==> src/rtl/param_loader_pkg.sv <==
// Shared definitions for the parameter frame loader and the pulse generator:
// FSM states, reply codes, field offsets and the power-on pulse programme.
package param_loader_pkg;

   typedef enum logic [2:0] {
      HUNT    = 3'd0,
      PAYLOAD = 3'd1,
      CSUM    = 3'd2,
      CHECK   = 3'd3,
      ACK     = 3'd4
   } state_t;

   localparam logic [7:0] ACK_OK        = 8'h06;
   localparam logic [7:0] ACK_BAD       = 8'h15;
   localparam int         PAYLOAD_BYTES = 18;

   localparam logic [31:0] PER_RST      = 32'd65536;
   localparam logic [15:0] P1WID_RST    = 16'd30;
   localparam logic [15:0] DEL_RST      = 16'd200;
   localparam logic [15:0] P2WID_RST    = 16'd30;
   localparam logic [7:0]  NUT_W_RST    = 8'd50;
   localparam logic [15:0] NUT_D_RST    = 16'd300;
   localparam logic [7:0]  CP_RST       = 8'd3;
   localparam logic [7:0]  P_BL_RST     = 8'd50;
   localparam logic [15:0] P_BL_OFF_RST = 16'd100;
   localparam logic        BL_RST       = 1'b1;

   // Big-endian byte offsets of each field inside the payload
   localparam int OFS_PER      = 0;
   localparam int OFS_P1WID    = 4;
   localparam int OFS_DEL      = 6;
   localparam int OFS_P2WID    = 8;
   localparam int OFS_NUT_W    = 10;
   localparam int OFS_NUT_D    = 11;
   localparam int OFS_CP       = 13;
   localparam int OFS_P_BL     = 14;
   localparam int OFS_P_BL_OFF = 15;
   localparam int OFS_BL       = 17;

endpackage

==> src/rtl/param_loader.sv <==
// Collects checksummed parameter frames from the UART byte stream into a shadow
// buffer and commits the whole pulse programme in one cycle with a load strobe.
//
// state   | meaning
// HUNT    | discard bytes until the frame header
// PAYLOAD | store 18 payload bytes into the shadow buffer
// CSUM    | wait for the checksum byte
// CHECK   | commit or reject the frame (single cycle)
// ACK     | hold the reply byte until the transmitter takes it
module param_loader
   import param_loader_pkg::*;
#(
   parameter int unsigned TIMEOUT_CYCLES = 500000,
   parameter logic [7:0]  HEADER         = 8'hA5
) (
   input  logic        clk,
   input  logic        reset,
   input  logic [7:0]  rx_data,
   input  logic        rx_valid,
   output logic [7:0]  ack_data,
   output logic        ack_valid,
   input  logic        ack_ready,
   output logic [31:0] per,
   output logic [15:0] p1wid,
   output logic [15:0] del,
   output logic [15:0] p2wid,
   output logic [7:0]  nut_w,
   output logic [15:0] nut_d,
   output logic [7:0]  cp,
   output logic [7:0]  p_bl,
   output logic [15:0] p_bl_off,
   output logic        bl,
   output logic        rxd,
   output logic        frame_err
);

   localparam int             GAP_W   = $clog2(TIMEOUT_CYCLES + 1);
   localparam logic [GAP_W-1:0] GAP_MAX = GAP_W'(TIMEOUT_CYCLES);

   state_t             state, state_nxt;
   logic [4:0]         idx;
   logic [7:0]         sum;
   logic [GAP_W-1:0]   gap_cnt;
   logic [7:0]         shadow [PAYLOAD_BYTES];
   logic               store_byte, add_byte, commit, reject, timeout, ack_done;

   always_ff @(posedge clk or negedge reset) begin
      if (!reset) state <= HUNT;
      else        state <= state_nxt;
   end

   always_comb begin
      state_nxt  = state;
      store_byte = 1'b0;
      add_byte   = 1'b0;
      commit     = 1'b0;
      reject     = 1'b0;
      timeout    = 1'b0;
      ack_done   = 1'b0;
      case (state)
         HUNT: begin
            if (rx_valid && rx_data == HEADER) state_nxt = PAYLOAD;
         end
         PAYLOAD: begin
            if (rx_valid) begin
               store_byte = 1'b1;
               add_byte   = 1'b1;
               if (idx == 5'(PAYLOAD_BYTES - 1)) state_nxt = CSUM;
            end else if (gap_cnt == GAP_MAX) begin
               timeout   = 1'b1;
               state_nxt = HUNT;
            end
         end
         CSUM: begin
            if (rx_valid) begin
               add_byte  = 1'b1;
               state_nxt = CHECK;
            end else if (gap_cnt == GAP_MAX) begin
               timeout   = 1'b1;
               state_nxt = HUNT;
            end
         end
         CHECK: begin
            if (sum == 8'h00) commit = 1'b1;
            else              reject = 1'b1;
            state_nxt = ACK;
         end
         ACK: begin
            if (ack_valid && ack_ready) begin
               ack_done  = 1'b1;
               state_nxt = HUNT;
            end
         end
         default: state_nxt = HUNT;
      endcase
   end

   // Shadow buffer, running checksum and inter-byte gap counter
   always_ff @(posedge clk or negedge reset) begin
      if (!reset) begin
         idx     <= '0;
         sum     <= '0;
         gap_cnt <= '0;
         for (int i = 0; i < PAYLOAD_BYTES; i++) shadow[i] <= '0;
      end else begin
         if (state == HUNT) begin
            idx <= '0;
            sum <= '0;
         end
         if (store_byte) begin
            shadow[idx] <= rx_data;
            idx         <= idx + 5'd1;
         end
         if (add_byte) sum <= sum + rx_data;
         if (state == PAYLOAD || state == CSUM) begin
            if (rx_valid)                gap_cnt <= '0;
            else if (gap_cnt != GAP_MAX) gap_cnt <= gap_cnt + 1'b1;
         end else begin
            gap_cnt <= '0;
         end
      end
   end

   always_ff @(posedge clk or negedge reset) begin
      if (!reset) begin
         per       <= PER_RST;
         p1wid     <= P1WID_RST;
         del       <= DEL_RST;
         p2wid     <= P2WID_RST;
         nut_w     <= NUT_W_RST;
         nut_d     <= NUT_D_RST;
         cp        <= CP_RST;
         p_bl      <= P_BL_RST;
         p_bl_off  <= P_BL_OFF_RST;
         bl        <= BL_RST;
         rxd       <= 1'b0;
         frame_err <= 1'b0;
         ack_data  <= 8'h00;
         ack_valid <= 1'b0;
      end else begin
         rxd       <= commit;
         frame_err <= reject | timeout;
         if (commit) begin
            per      <= {shadow[OFS_PER], shadow[OFS_PER+1], shadow[OFS_PER+2], shadow[OFS_PER+3]};
            p1wid    <= {shadow[OFS_P1WID], shadow[OFS_P1WID+1]};
            del      <= {shadow[OFS_DEL], shadow[OFS_DEL+1]};
            p2wid    <= {shadow[OFS_P2WID], shadow[OFS_P2WID+1]};
            nut_w    <= shadow[OFS_NUT_W];
            nut_d    <= {shadow[OFS_NUT_D], shadow[OFS_NUT_D+1]};
            cp       <= shadow[OFS_CP];
            p_bl     <= shadow[OFS_P_BL];
            p_bl_off <= {shadow[OFS_P_BL_OFF], shadow[OFS_P_BL_OFF+1]};
            bl       <= shadow[OFS_BL][0];
         end
         if (commit || reject) begin
            ack_valid <= 1'b1;
            ack_data  <= commit ? ACK_OK : ACK_BAD;
         end else if (ack_done) begin
            ack_valid <= 1'b0;
         end
      end
   end

endmodule

==> config.mk <==
export PLATFORM = ihp-sg13g2
export DESIGN_NAME = param_loader
export DESIGN_NICKNAME = d
export VERILOG_FILES = /design/src/rtl/param_loader_pkg.sv /design/src/rtl/param_loader.sv
export SDC_FILE = /design/constraint.sdc
export NUM_CORES = 1
export LEC_CHECK = 0
export BUFFER_PORTS_ARGS = -buffer_cell sg13g2_buf_4
export CORE_MARGIN = 24
export CORE_UTILIZATION = 30
export CTS_CLUSTER_DIAMETER = 60
export CTS_CLUSTER_SIZE = 5
export DETAILED_ROUTE_END_ITERATION = 16
export PLACE_DENSITY = 0.45
export SLEW_MARGIN = 20
export SYNTH_ARGS = -nofsm -noshare
export SYNTH_HDL_FRONTEND = slang
export SYNTH_SLANG_ARGS = --single-unit
==> constraint.sdc <==
create_clock -name clk -period 1.4 [get_ports clk]
set_input_delay 0.07 -clock clk [delete_from_list [all_inputs] [get_ports clk]]
set_output_delay 0.07 -clock clk [all_outputs]
set_load 0.005 [all_outputs]
==> metrics.csv, run 1 <==
metric;value;unit
status;complete, but fails checks;
violations;fanout limit;
max-clock-path-buffers;3;
grt_antenna_before_repair;0;
drc;0;
cp_slowest_stage_delay;0.21;ns
htree_levels;4;
dr.first_iter.drc_count;300;
syn_area;0.0238;mm2
die_area;0.109;mm2
wl_metal3;24000;um
drive_above_1_share;23.5;%
metal4_length;260;um
critPathTopFamily;simple AND/OR/NAND/NOR gates;
stdcell_area;0.0315;mm2
grt_pass1_wl;72900;um
dr.pass1.iters;4;
io_pins;160;
synth_compound_area_share;3.85;%
cp_slowest_cell;nand2_1;
place_congestion;0.490;
yosysWarnings;1;
final_common_cell;dfrbpq_1;
layout_common_cells;dfrbpq_1 (315), mux2_1 (238), buf_4 (177);
max-cap-violations;0;
dp_hpwl;37300;um
routed_wirelength;49100;um
wire_per_inst;36.3;um
fmax;763;MHz
grt_max_degree;17;
synth_area_per_cell;23.8;um2
ant_nets;0;
cts_root_buf;buf_16;
track_usage;6.01;%
synth_xor_area_share;1.40;%
multiInputGateArea;0.00737;mm2
cp.buffers_inverters;1;
clock_latency;0.32;ns
worstSetupStartpointType;flip-flop;
gr-total-overflow;0;
nets;1346;
place_area;0.0269;mm2
port-buffer-count;155;
via_count;8175;
clkPwrFrac;41.9;%
cp_max_fo;8;
worstHoldStart;ack_ready;
synthCells;1000;
vias_per_cell;6.05;
yosys_register_bits;315;
worst_slew_pin_slew;0.318;ns
ys.flop_type;dfrbpq_1;
path_class;reg2reg;
start_util;30.6;%
endpoint_kind;flip-flop;
cts_buffers;82;
cp.arrival;1.50;ns
peakVddDrop;17.0;mV
synth_top_area_share;64.9;%
rrSetupSlack;0.09;ns
p_int;26.8;mW
wirelength_metal2;24800;um
min_to;ack_valid$_DFFE_PN0P_;
grt_pass1_vias;9387;
period_minus_slack;1.31;ns
min_path_type;in2reg;
power.switching;5.91;mW
dp_slack;-0.0176;ns
synth_mux_area_share;18.2;%
cts_tree;built;
setup_slack;0.0899;ns
powerDensity;1040;mW/mm2
finalSetupViolations;0;
register_area;0.0154;mm2
setup_tns;0;ns
areaGrowthSynthToFinish;32.3;%
maxSlewHeadroom;87.3;%
total_power;32.7;mW
drv_fanout;1;
synthTopCellsByArea;dfrbpq_1 (65%), mux2_1 (18%), o21ai_1 (2.3%);
ys_seq_area_share;64.9;%
worstReg2RegEnd;shadow[9]$_DFFE_PN0P_;
clock_skew;0.00686;ns
drv_slew;0;
floorplan.tapcells;0;
die_w;330;um
min_path_cells;4;
p_sw_share;18.1;%
synthSimpleGateAreaFrac;7.49;%
core_area;0.0776;mm2
diodes;0;
synth_comb_area_leader;multiplexers;
final.fill_count;4480;
final_hold_viol_count;0;
worstPathCellList;nand2b_1 -> or3_1 -> nor3_1 -> nand2_1 -> buf_4 -> mux2_1;
power.share.sequential;46.8;%
cts.sinks;315;
rows;73;
p_leak;3180;nW
r2r.worst_path.cells;6;
r2r_start;state[1]$_DFFE_PN0P_;
dieHeight;330;um
clkTransAtPathRegs;0.02;ns
worstPathRequired;1.59;ns
synthDistinctLibCells;31;
yosys.area.top_type;dfrbpq_1;
p_comb_share;11.3;%
min_period_over_period;93.6;%
## area by class of cell
class	instances	share of cell area, %
clock buffer	98	14.1
multi-input combinational	557	23.4
tie	4	0.0923
sequential	315	49.0
clock inverter	4	0.0865
timing repair buffer	332	12.6
inverter	42	0.732
## flip-flops by register name (all words and copies together) (netlist names), 8 cells and up
signal / cells
shadow: 137
per: 32
gap_cnt: 19
del: 16
nut_d: 16
p1wid: 16
p2wid: 16
p_bl_off: 16
cp: 8
nut_w: 8
p_bl: 8
sum: 8
## metrics by stage
step / std cells / hold slack, ns / util, %
finish: 1352 / 0.0379 / 40.5
floorplan: 1003 / 0.167 / -
global placement: 1245 / 0.270 / 34.7
CTS: 1349 / 0.0163 / 40.4
detailed placement: 1245 / 0.273 / 34.7
global route: 1352 / 0.0204 / 40.5
## worst reg2reg max path, stage delays in order (launching register included)
cell	delay, ns
dfrbpq_1	0.17
nand2b_1	0.14
or3_1	0.18
nor3_1	0.19
nand2_1	0.21
buf_4	0.17
mux2_1	0.14
## per-layer routing
layer | up-vias | share of wire, % | track usage, %
Metal1 | 4383 | - | -
Metal2 | 3750 | 51 | 13.7
Metal3 | 42 | 49 | 10.6
Metal4 | 0 | 0.53 | 0
Metal5 | - | 0 | 0
## worst max-delay path by stage
stage	startpoint	to	slack (ns)	cells past startpoint
after floorplan	sum[1]$_DFFE_PN0P_	sum[6]$_DFFE_PN0P_	0.15	7
after global placement	state[1]$_DFFE_PN0P_	p1wid[14]$_DFFE_PN0P_	-0.001	8
after detailed placement	state[1]$_DFFE_PN0P_	p1wid[14]$_DFFE_PN0P_	-0.02	8
after CTS	state[1]$_DFFE_PN0P_	p1wid[14]$_DFFE_PN0P_	0.04	8
after global routing	state[1]$_DFFE_PN0P_	shadow[78]$_DFFE_PN0P_	-0.01	6
final	state[1]$_DFFE_PN0P_	shadow[9]$_DFFE_PN0P_	0.09	6
## cell families (layout without fill, tap and decap cells)
| kind of cell | Yosys count | in the layout |
|---|---|---|
| flops | 315 | 315 |
| mux | 238 | 238 |
| simple gates | 204 | 204 |
| buf+inv | 127 | 476 |
| compound gates | 92 | 92 |
| xor+xnor | 23 | 23 |
| other cells | 1 | 4 |
## power by group through the flow
stage / combinational (mW) / clock [mW] / sequential, mW
after detailed placement: 3.77 / 0 / 15.4
after global placement: 3.72 / 0 / 15.4
after floorplan: 1.92 / 0 / 15.1
after CTS: 3.78 / 13.8 / 15.4
final: 3.70 / 13.7 / 15.3
after global routing: 4.11 / 14.2 / 15.5
## cells in the mapped netlist (2+ instances only)
cell / number
inv_1: 42
or4_1: 5
o21ai_1: 60
buf_8: 4
buf_2: 36
nor3_2: 2
nand3b_1: 9
a221oi_1: 6
nor3_1: 12
nand2_1: 65
a21o_1: 11
buf_1: 43
a21oi_1: 11
nor2_1: 43
nand2b_1: 16
dfrbpq_1: 315
and2_1: 5
nand4_1: 6
nor4_1: 7
xor2_1: 12
nor2b_1: 6
mux2_1: 238
buf_4: 2
or3_1: 5
nand3_1: 15
a22oi_1: 4
xnor2_1: 11
or2_1: 6
## timing repair
item,in CTS,in global routing
endpoints found under the setup margin,1,97
endpoints found under the hold margin,3,0
pin swaps,0,5
hold buffers,2,0
gates resized for setup,1,10
setup buffers,0,3
Note: power is estimated with default switching activity, not from simulation.
==> inputs of run 2 (changes only) <==
- CORE_MARGIN: 24 -> 22
- PLACE_DENSITY: 0.45 -> 0.46
- clock period: 1.4 -> 1.1 ns (I/O delays scaled with it)
==> metrics.csv, run 2 (same netlist as run 1, synthesis figures left out) <==
metric;value;unit;change
htree_levels;4;;unchanged
worstPathRequired;1.30;ns;-0.29 ns
fin_cells;1487;;+10%
dp_hpwl;37400;um;about the same
gr-total-overflow;0;;unchanged
final_hold_viol_count;0;;unchanged
clkTransAtPathRegs;0.02;ns;about the same
finalSetupViolations;288;;+288
rows;74;;+1.4%
worstSetupStartpointType;flip-flop;;
via_count;8718;;+6.6%
period_minus_slack;1.29;ns;-0.0198 ns
setup_slack;-0.190;ns;-0.280 ns
areaGrowthSynthToFinish;44.8;%;
cts_buffers;83;;+1.2%
violations;fanout limit, setup timing;;
drc;0;;unchanged
vias_per_cell;5.86;;-3.0%
powerDensity;1250;mW/mm2;+20%
peakVddDrop;40.0;mV;+140%
layout_common_cells;dfrbpq_1 (306), mux2_1 (238), buf_1 (172);;
path_class;reg2reg;;
rsz0062_at_grt;yes;;
min_period_over_period;117;%;+24 points
die_w;326;um;-1.2%
top_regs;shadow: 137 flops, per: 32 flops, gap_cnt: 19 flops;;
min_path_type;in2reg;;
cts_root_buf;buf_16;;
drv_fanout;1;;unchanged
grt_antenna_before_repair;0;;unchanged
dp.cells;1334;;+7.1%
worst_slew_pin_slew;0.352;ns;+0.0347 ns
fmax;775;MHz;+1.5%
grt_pass1_wl;74500;um;+2.2%
dr.first_iter.drc_count;278;;-7.3%
cp_max_fo;4;;-4
grt_max_degree;17;;unchanged
r2r.worst_path.cells;8;;+2
place_congestion;0.513;;+4.8%
dieHeight;326;um;-1.2%
die_area;0.106;mm2;-2.4%
final_common_cell;dfrbpq_1;;
max-clock-path-buffers;3;;unchanged
drive_above_1_share;31.8;%;+8.3 points
wire_per_inst;33.7;um;-7.1%
start_util;30.2;%;-0.41 points
core_area;0.0787;mm2;+1.4%
p_leak;3120;nW;-1.9%
io_pins;160;;unchanged
routed_wirelength;50100;um;+2.2%
clock_latency;0.32;ns;about the same
largest_reg_flops;137;;unchanged
setup_tns;-20.90;ns;-20.90 ns
dr.pass1.iters;4;;unchanged
cp.arrival;1.49;ns;about the same
grt_pass1_vias;9611;;+2.4%
cts_tree;built;;
cts.sinks;315;;unchanged
status;complete, but fails checks;;
nets;1478;;+9.8%
diodes;0;;unchanged
clock_skew;0.00660;ns;-0.000269 ns
track_usage;6.20;%;+0.19 points
floorplan.tapcells;0;;unchanged
min_path_cells;3;;-1
endpoint_kind;flip-flop;;
regMostFlops;shadow;;
drv_slew;0;;unchanged
maxSlewHeadroom;86.0;%;-1.4 points
ant_nets;0;;unchanged
port-buffer-count;155;;unchanged
max-cap-violations;0;;unchanged
[run 2: cell types whose count changed in the layout (fill, tap and decap cells not counted), moves of 28 or more]
| cell | previous run | this run |
|---|---|---|
| buf_8 | 11 | 46 |
| buf_1 | 121 | 172 |
| buf_16 | 98 | 128 |
| nand2_2 | 1 | 34 |
| buf_2 | 21 | 49 |
| nand2_1 | 64 | 31 |
[run 2: final timing paths]
kind | from | end | slack, ns
setup / recovery | state[1]$_DFFE_PN0P_ | sum[5]$_DFFE_PN0P_ | -0.19
hold / removal | rx_data[2] | shadow[106]$_DFFE_PN0P_ | 0.06
setup reg to reg | state[1]$_DFFE_PN0P_ | sum[5]$_DFFE_PN0P_ | -0.19
hold reg to reg | shadow[45]$_DFFE_PN0P_ | nut_d[5]$_DFFE_PN1P_ | 0.27
max in group asynchronous | reset | shadow[106]$_DFFE_PN0P_ | 0.63
min in group asynchronous | reset | shadow[67]$_DFFE_PN0P_ | 0.09
[run 2: worst max-delay path, stage by stage (launching register included)]
cell and delay, ns:
dfrbpq_2 0.19, buf_8 0.07, xor2_1 0.16, and2_2 0.18
nand3b_1 0.13, buf_1 0.10, a221oi_1 0.16, a21o_1 0.11
or3_1 0.07
[run 2: final cells by class]
type,count,area [um2]
flip-flops and latches,315,15400
fillers,4403,44300
inverters,42,245
clock inverters,7,41.7
tie cells,4,29.0
multi-input cells,557,7650
clock buffers,99,4450
repair buffers,463,6570
[run 2: per-layer routing]
layer   vias up  routed length, um  track usage (%)
Metal1     4656                  -                -
Metal2     3968              25700             14.4
Metal3       90              23600             10.7
Metal4        4                760           0.0402
Metal5        -                 35                0
[run 2: metrics by stage]
stage	cell area (um2)	power, mW	setup slack, ns	utilization [%]	hold WS, ns
6_report	34400	42.9	-0.190	43.8	0.0583
5_1_grt	34400	44.4	-0.252	43.8	0.00384
4_1_cts	34000	42.9	-0.137	43.2	0.00783
3_3_place_gp	28100	24.7	-0.214	35.7	0.270
2_1_floorplan	23900	21.6	-0.108	-	0.152
3_5_place_dp	28100	24.8	-0.227	35.7	0.274
[run 2: where the power goes]
group / switching [mW] / internal [mW] / total (mW)
combinational: 2.30 / 3.58 / 5.88
clock: 4.64 / 12.9 / 17.5
sequential: 0.939 / 18.6 / 19.5
[run 2: repair_timing]
action                     4_1_cts  5_1_grt
hold endpoints to repair         3        0
gates resized for setup        129       58
setup buffers                   35       19
hold buffers                     3        0
pin swaps                       35       37
setup endpoints to repair      290      305
==> inputs of run 3 (changes only) <==
- BUFFER_PORTS_ARGS: -buffer_cell sg13g2_buf_4 -> default
- CELL_PAD_IN_SITES_DETAIL_PLACEMENT: default -> 2
- CELL_PAD_IN_SITES_GLOBAL_PLACEMENT: default -> 2
- DONT_BUFFER_PORTS: default -> 1
- PLACE_DENSITY: 0.46 -> 0.57
==> metrics.csv, run 3 (same netlist as run 1, synthesis figures left out) <==
metric;value;unit;change
status;complete, but fails checks;;
violations;hold timing, fanout limit, setup timing;;
wirelength_metal2;27900;um;+8.5%
dieHeight;326;um;unchanged
cts_root_buf;buf_16;;
regMostFlops;shadow;;
p_int;34.0;mW;-3.0%
path_class;reg2reg;;
ant_nets;0;;unchanged
grt_max_degree;316;;+299
min_path_type;in2async;;
largest_reg_flops;137;;unchanged
dr.first_iter.drc_count;266;;-4.3%
worstPathRequired;1.30;ns;about the same
metal4_length;151;um;-80%
track_usage;6.33;%;+0.14 points
cts_buffers;86;;+3.6%
drc;0;;unchanged
layout_common_cells;dfrbpq_1 (304), mux2_1 (238), buf_16 (128);;
wire_per_inst;41.7;um;+24%
grt_pass1_vias;9149;;-4.8%
areaGrowthSynthToFinish;33.3;%;
top_regs;shadow: 137 flops, per: 32 flops, gap_cnt: 19 flops;;
p_leak;3220;nW;+3.2%
via_count;8131;;-6.7%
io_pins;160;;unchanged
fmax;755;MHz;-2.5%
whs;-0.136;ns;-0.195 ns
routed_wirelength;53100;um;+6.0%
rows;74;;unchanged
drive_above_1_share;22.6;%;-9.2 points
worst_slew_pin_slew;0.435;ns;+0.0829 ns
floorplan.tapcells;0;;unchanged
grt_antenna_before_repair;0;;unchanged
clock_latency;0.32;ns;about the same
drv_slew;0;;unchanged
p_sw_share;18.5;%;+0.18 points
cts_tree;built;;
max-cap-violations;0;;unchanged
cp_max_fo;5;;+1
place_congestion;0.515;;+0.37%
min_period_over_period;120;%;+3.1 points
period_minus_slack;1.32;ns;+0.0337 ns
cts.sinks;315;;unchanged
final_common_cell;dfrbpq_1;;
dp.cells;1084;;-19%
p_comb_share;10.2;%;-3.5 points
htree_levels;4;;unchanged
gr-total-overflow;0;;unchanged
setup_slack;-0.224;ns;-0.0337 ns
clkPwrFrac;42.8;%;+1.9 points
powerDensity;1320;mW/mm2;+5.6%
die_area;0.106;mm2;unchanged
power.switching;7.73;mW;-1.9%
total_power;41.7;mW;-2.8%
fin_cells;1275;;-14%
clkTransAtPathRegs;0.02;ns;about the same
port-buffer-count;0;;-100%
max-clock-path-buffers;3;;unchanged
core_area;0.0787;mm2;unchanged
power.share.sequential;46.9;%;+1.5 points
clock_skew;0.00852;ns;+0.00193 ns
grt_pass1_wl;75300;um;+1.1%
endpoint_kind;flip-flop;;
finalSetupViolations;282;;-2.1%
die_w;326;um;unchanged
cp.arrival;1.52;ns;+0.03 ns
worstSetupStartpointType;flip-flop;;
fin_util;40.3;%;-3.5 points
peakVddDrop;16.6;mV;-59%
drv_fanout;1;;unchanged
final_hold_viol_count;66;;+66
maxSlewHeadroom;82.6;%;-3.3 points
wl_metal3;25100;um;+6.1%
start_util;30.2;%;unchanged
dp_hpwl;31900;um;-15%
dr.pass1.iters;4;;unchanged
dp_slack;-0.283;ns;-0.0564 ns
vias_per_cell;6.38;;+8.8%
rsz0062_at_grt;yes;;
nets;1256;;-15%
-- run 3: final timing paths --
check	from	endpoint	slack, ns	cells after the start
max	sum[1]$_DFFE_PN0P_	sum[6]$_DFFE_PN0P_	-0.22	8
min	reset	shadow[123]$_DFFE_PN0P_	-0.14	0
max in group asynchronous	reset	sum[4]$_DFFE_PN0P_	0.89	0
max reg2reg	sum[1]$_DFFE_PN0P_	sum[6]$_DFFE_PN0P_	-0.22	8
min in group clk	rx_data[4]	sum[4]$_DFFE_PN0P_	0.04	3
min reg2reg	shadow[65]$_DFFE_PN0P_	p2wid[1]$_DFFE_PN1P_	0.27	1
-- run 3: what timing repair did --
item	4_1_cts	5_1_grt
hold buffers	12	0
setup buffers	28	28
hold endpoints to repair	137	0
pin swaps	29	26
endpoints found under the setup margin	296	309
resized for setup	71	104
-- run 3: power by group through the flow --
stage / logic, mW / clock network, mW / registers, mW
2_1_floorplan: 2.48 / 0 / 19.2
3_3_place_gp: 3.44 / 0 / 19.7
3_5_place_dp: 3.55 / 0 / 19.7
4_1_cts: 3.92 / 18.0 / 19.6
5_1_grt: 4.75 / 18.5 / 19.8
6_report: 4.28 / 17.9 / 19.6
-- run 3: critical path, stage by stage (launching register included) --
cell      delay, ns
dfrbpq_2       0.20
buf_2          0.09
o21ai_1        0.13
o21ai_1        0.13
and2_1         0.11
a221oi_1       0.17
buf_2          0.15
nor4_2         0.04
or4_1          0.20
-- run 3: per-stage QoR --
step / cell area (um2) / setup TNS, ns
after global placement: 25000 / -27.72
after floorplan: 23900 / -12.51
after global routing: 31700 / -37.94
after CTS: 30300 / -21.59
after detailed placement: 25000 / -35.68
final: 31700 / -18.20
-- run 3: routing by layer --
| layer | part of all wire, % | vias up | track usage (%) |
|---|---|---|---|
| Metal5 | 0 | - | 0 |
| Metal2 | 52 | 3890 | 14.8 |
| Metal4 | 0.28 | 0 | 0 |
| Metal3 | 47 | 33 | 10.9 |
| Metal1 | - | 4208 | - |
-- run 3: final cells by class --
class,instances,area [um2]
sequential,315,15500
antenna,7,38.1
fill,4715,47000
multi-input combinational,557,7640
timing repair buffer,238,3730
inverter,42,234
clock inverter,11,72.6
tie,4,29.0
clock buffer,101,4490
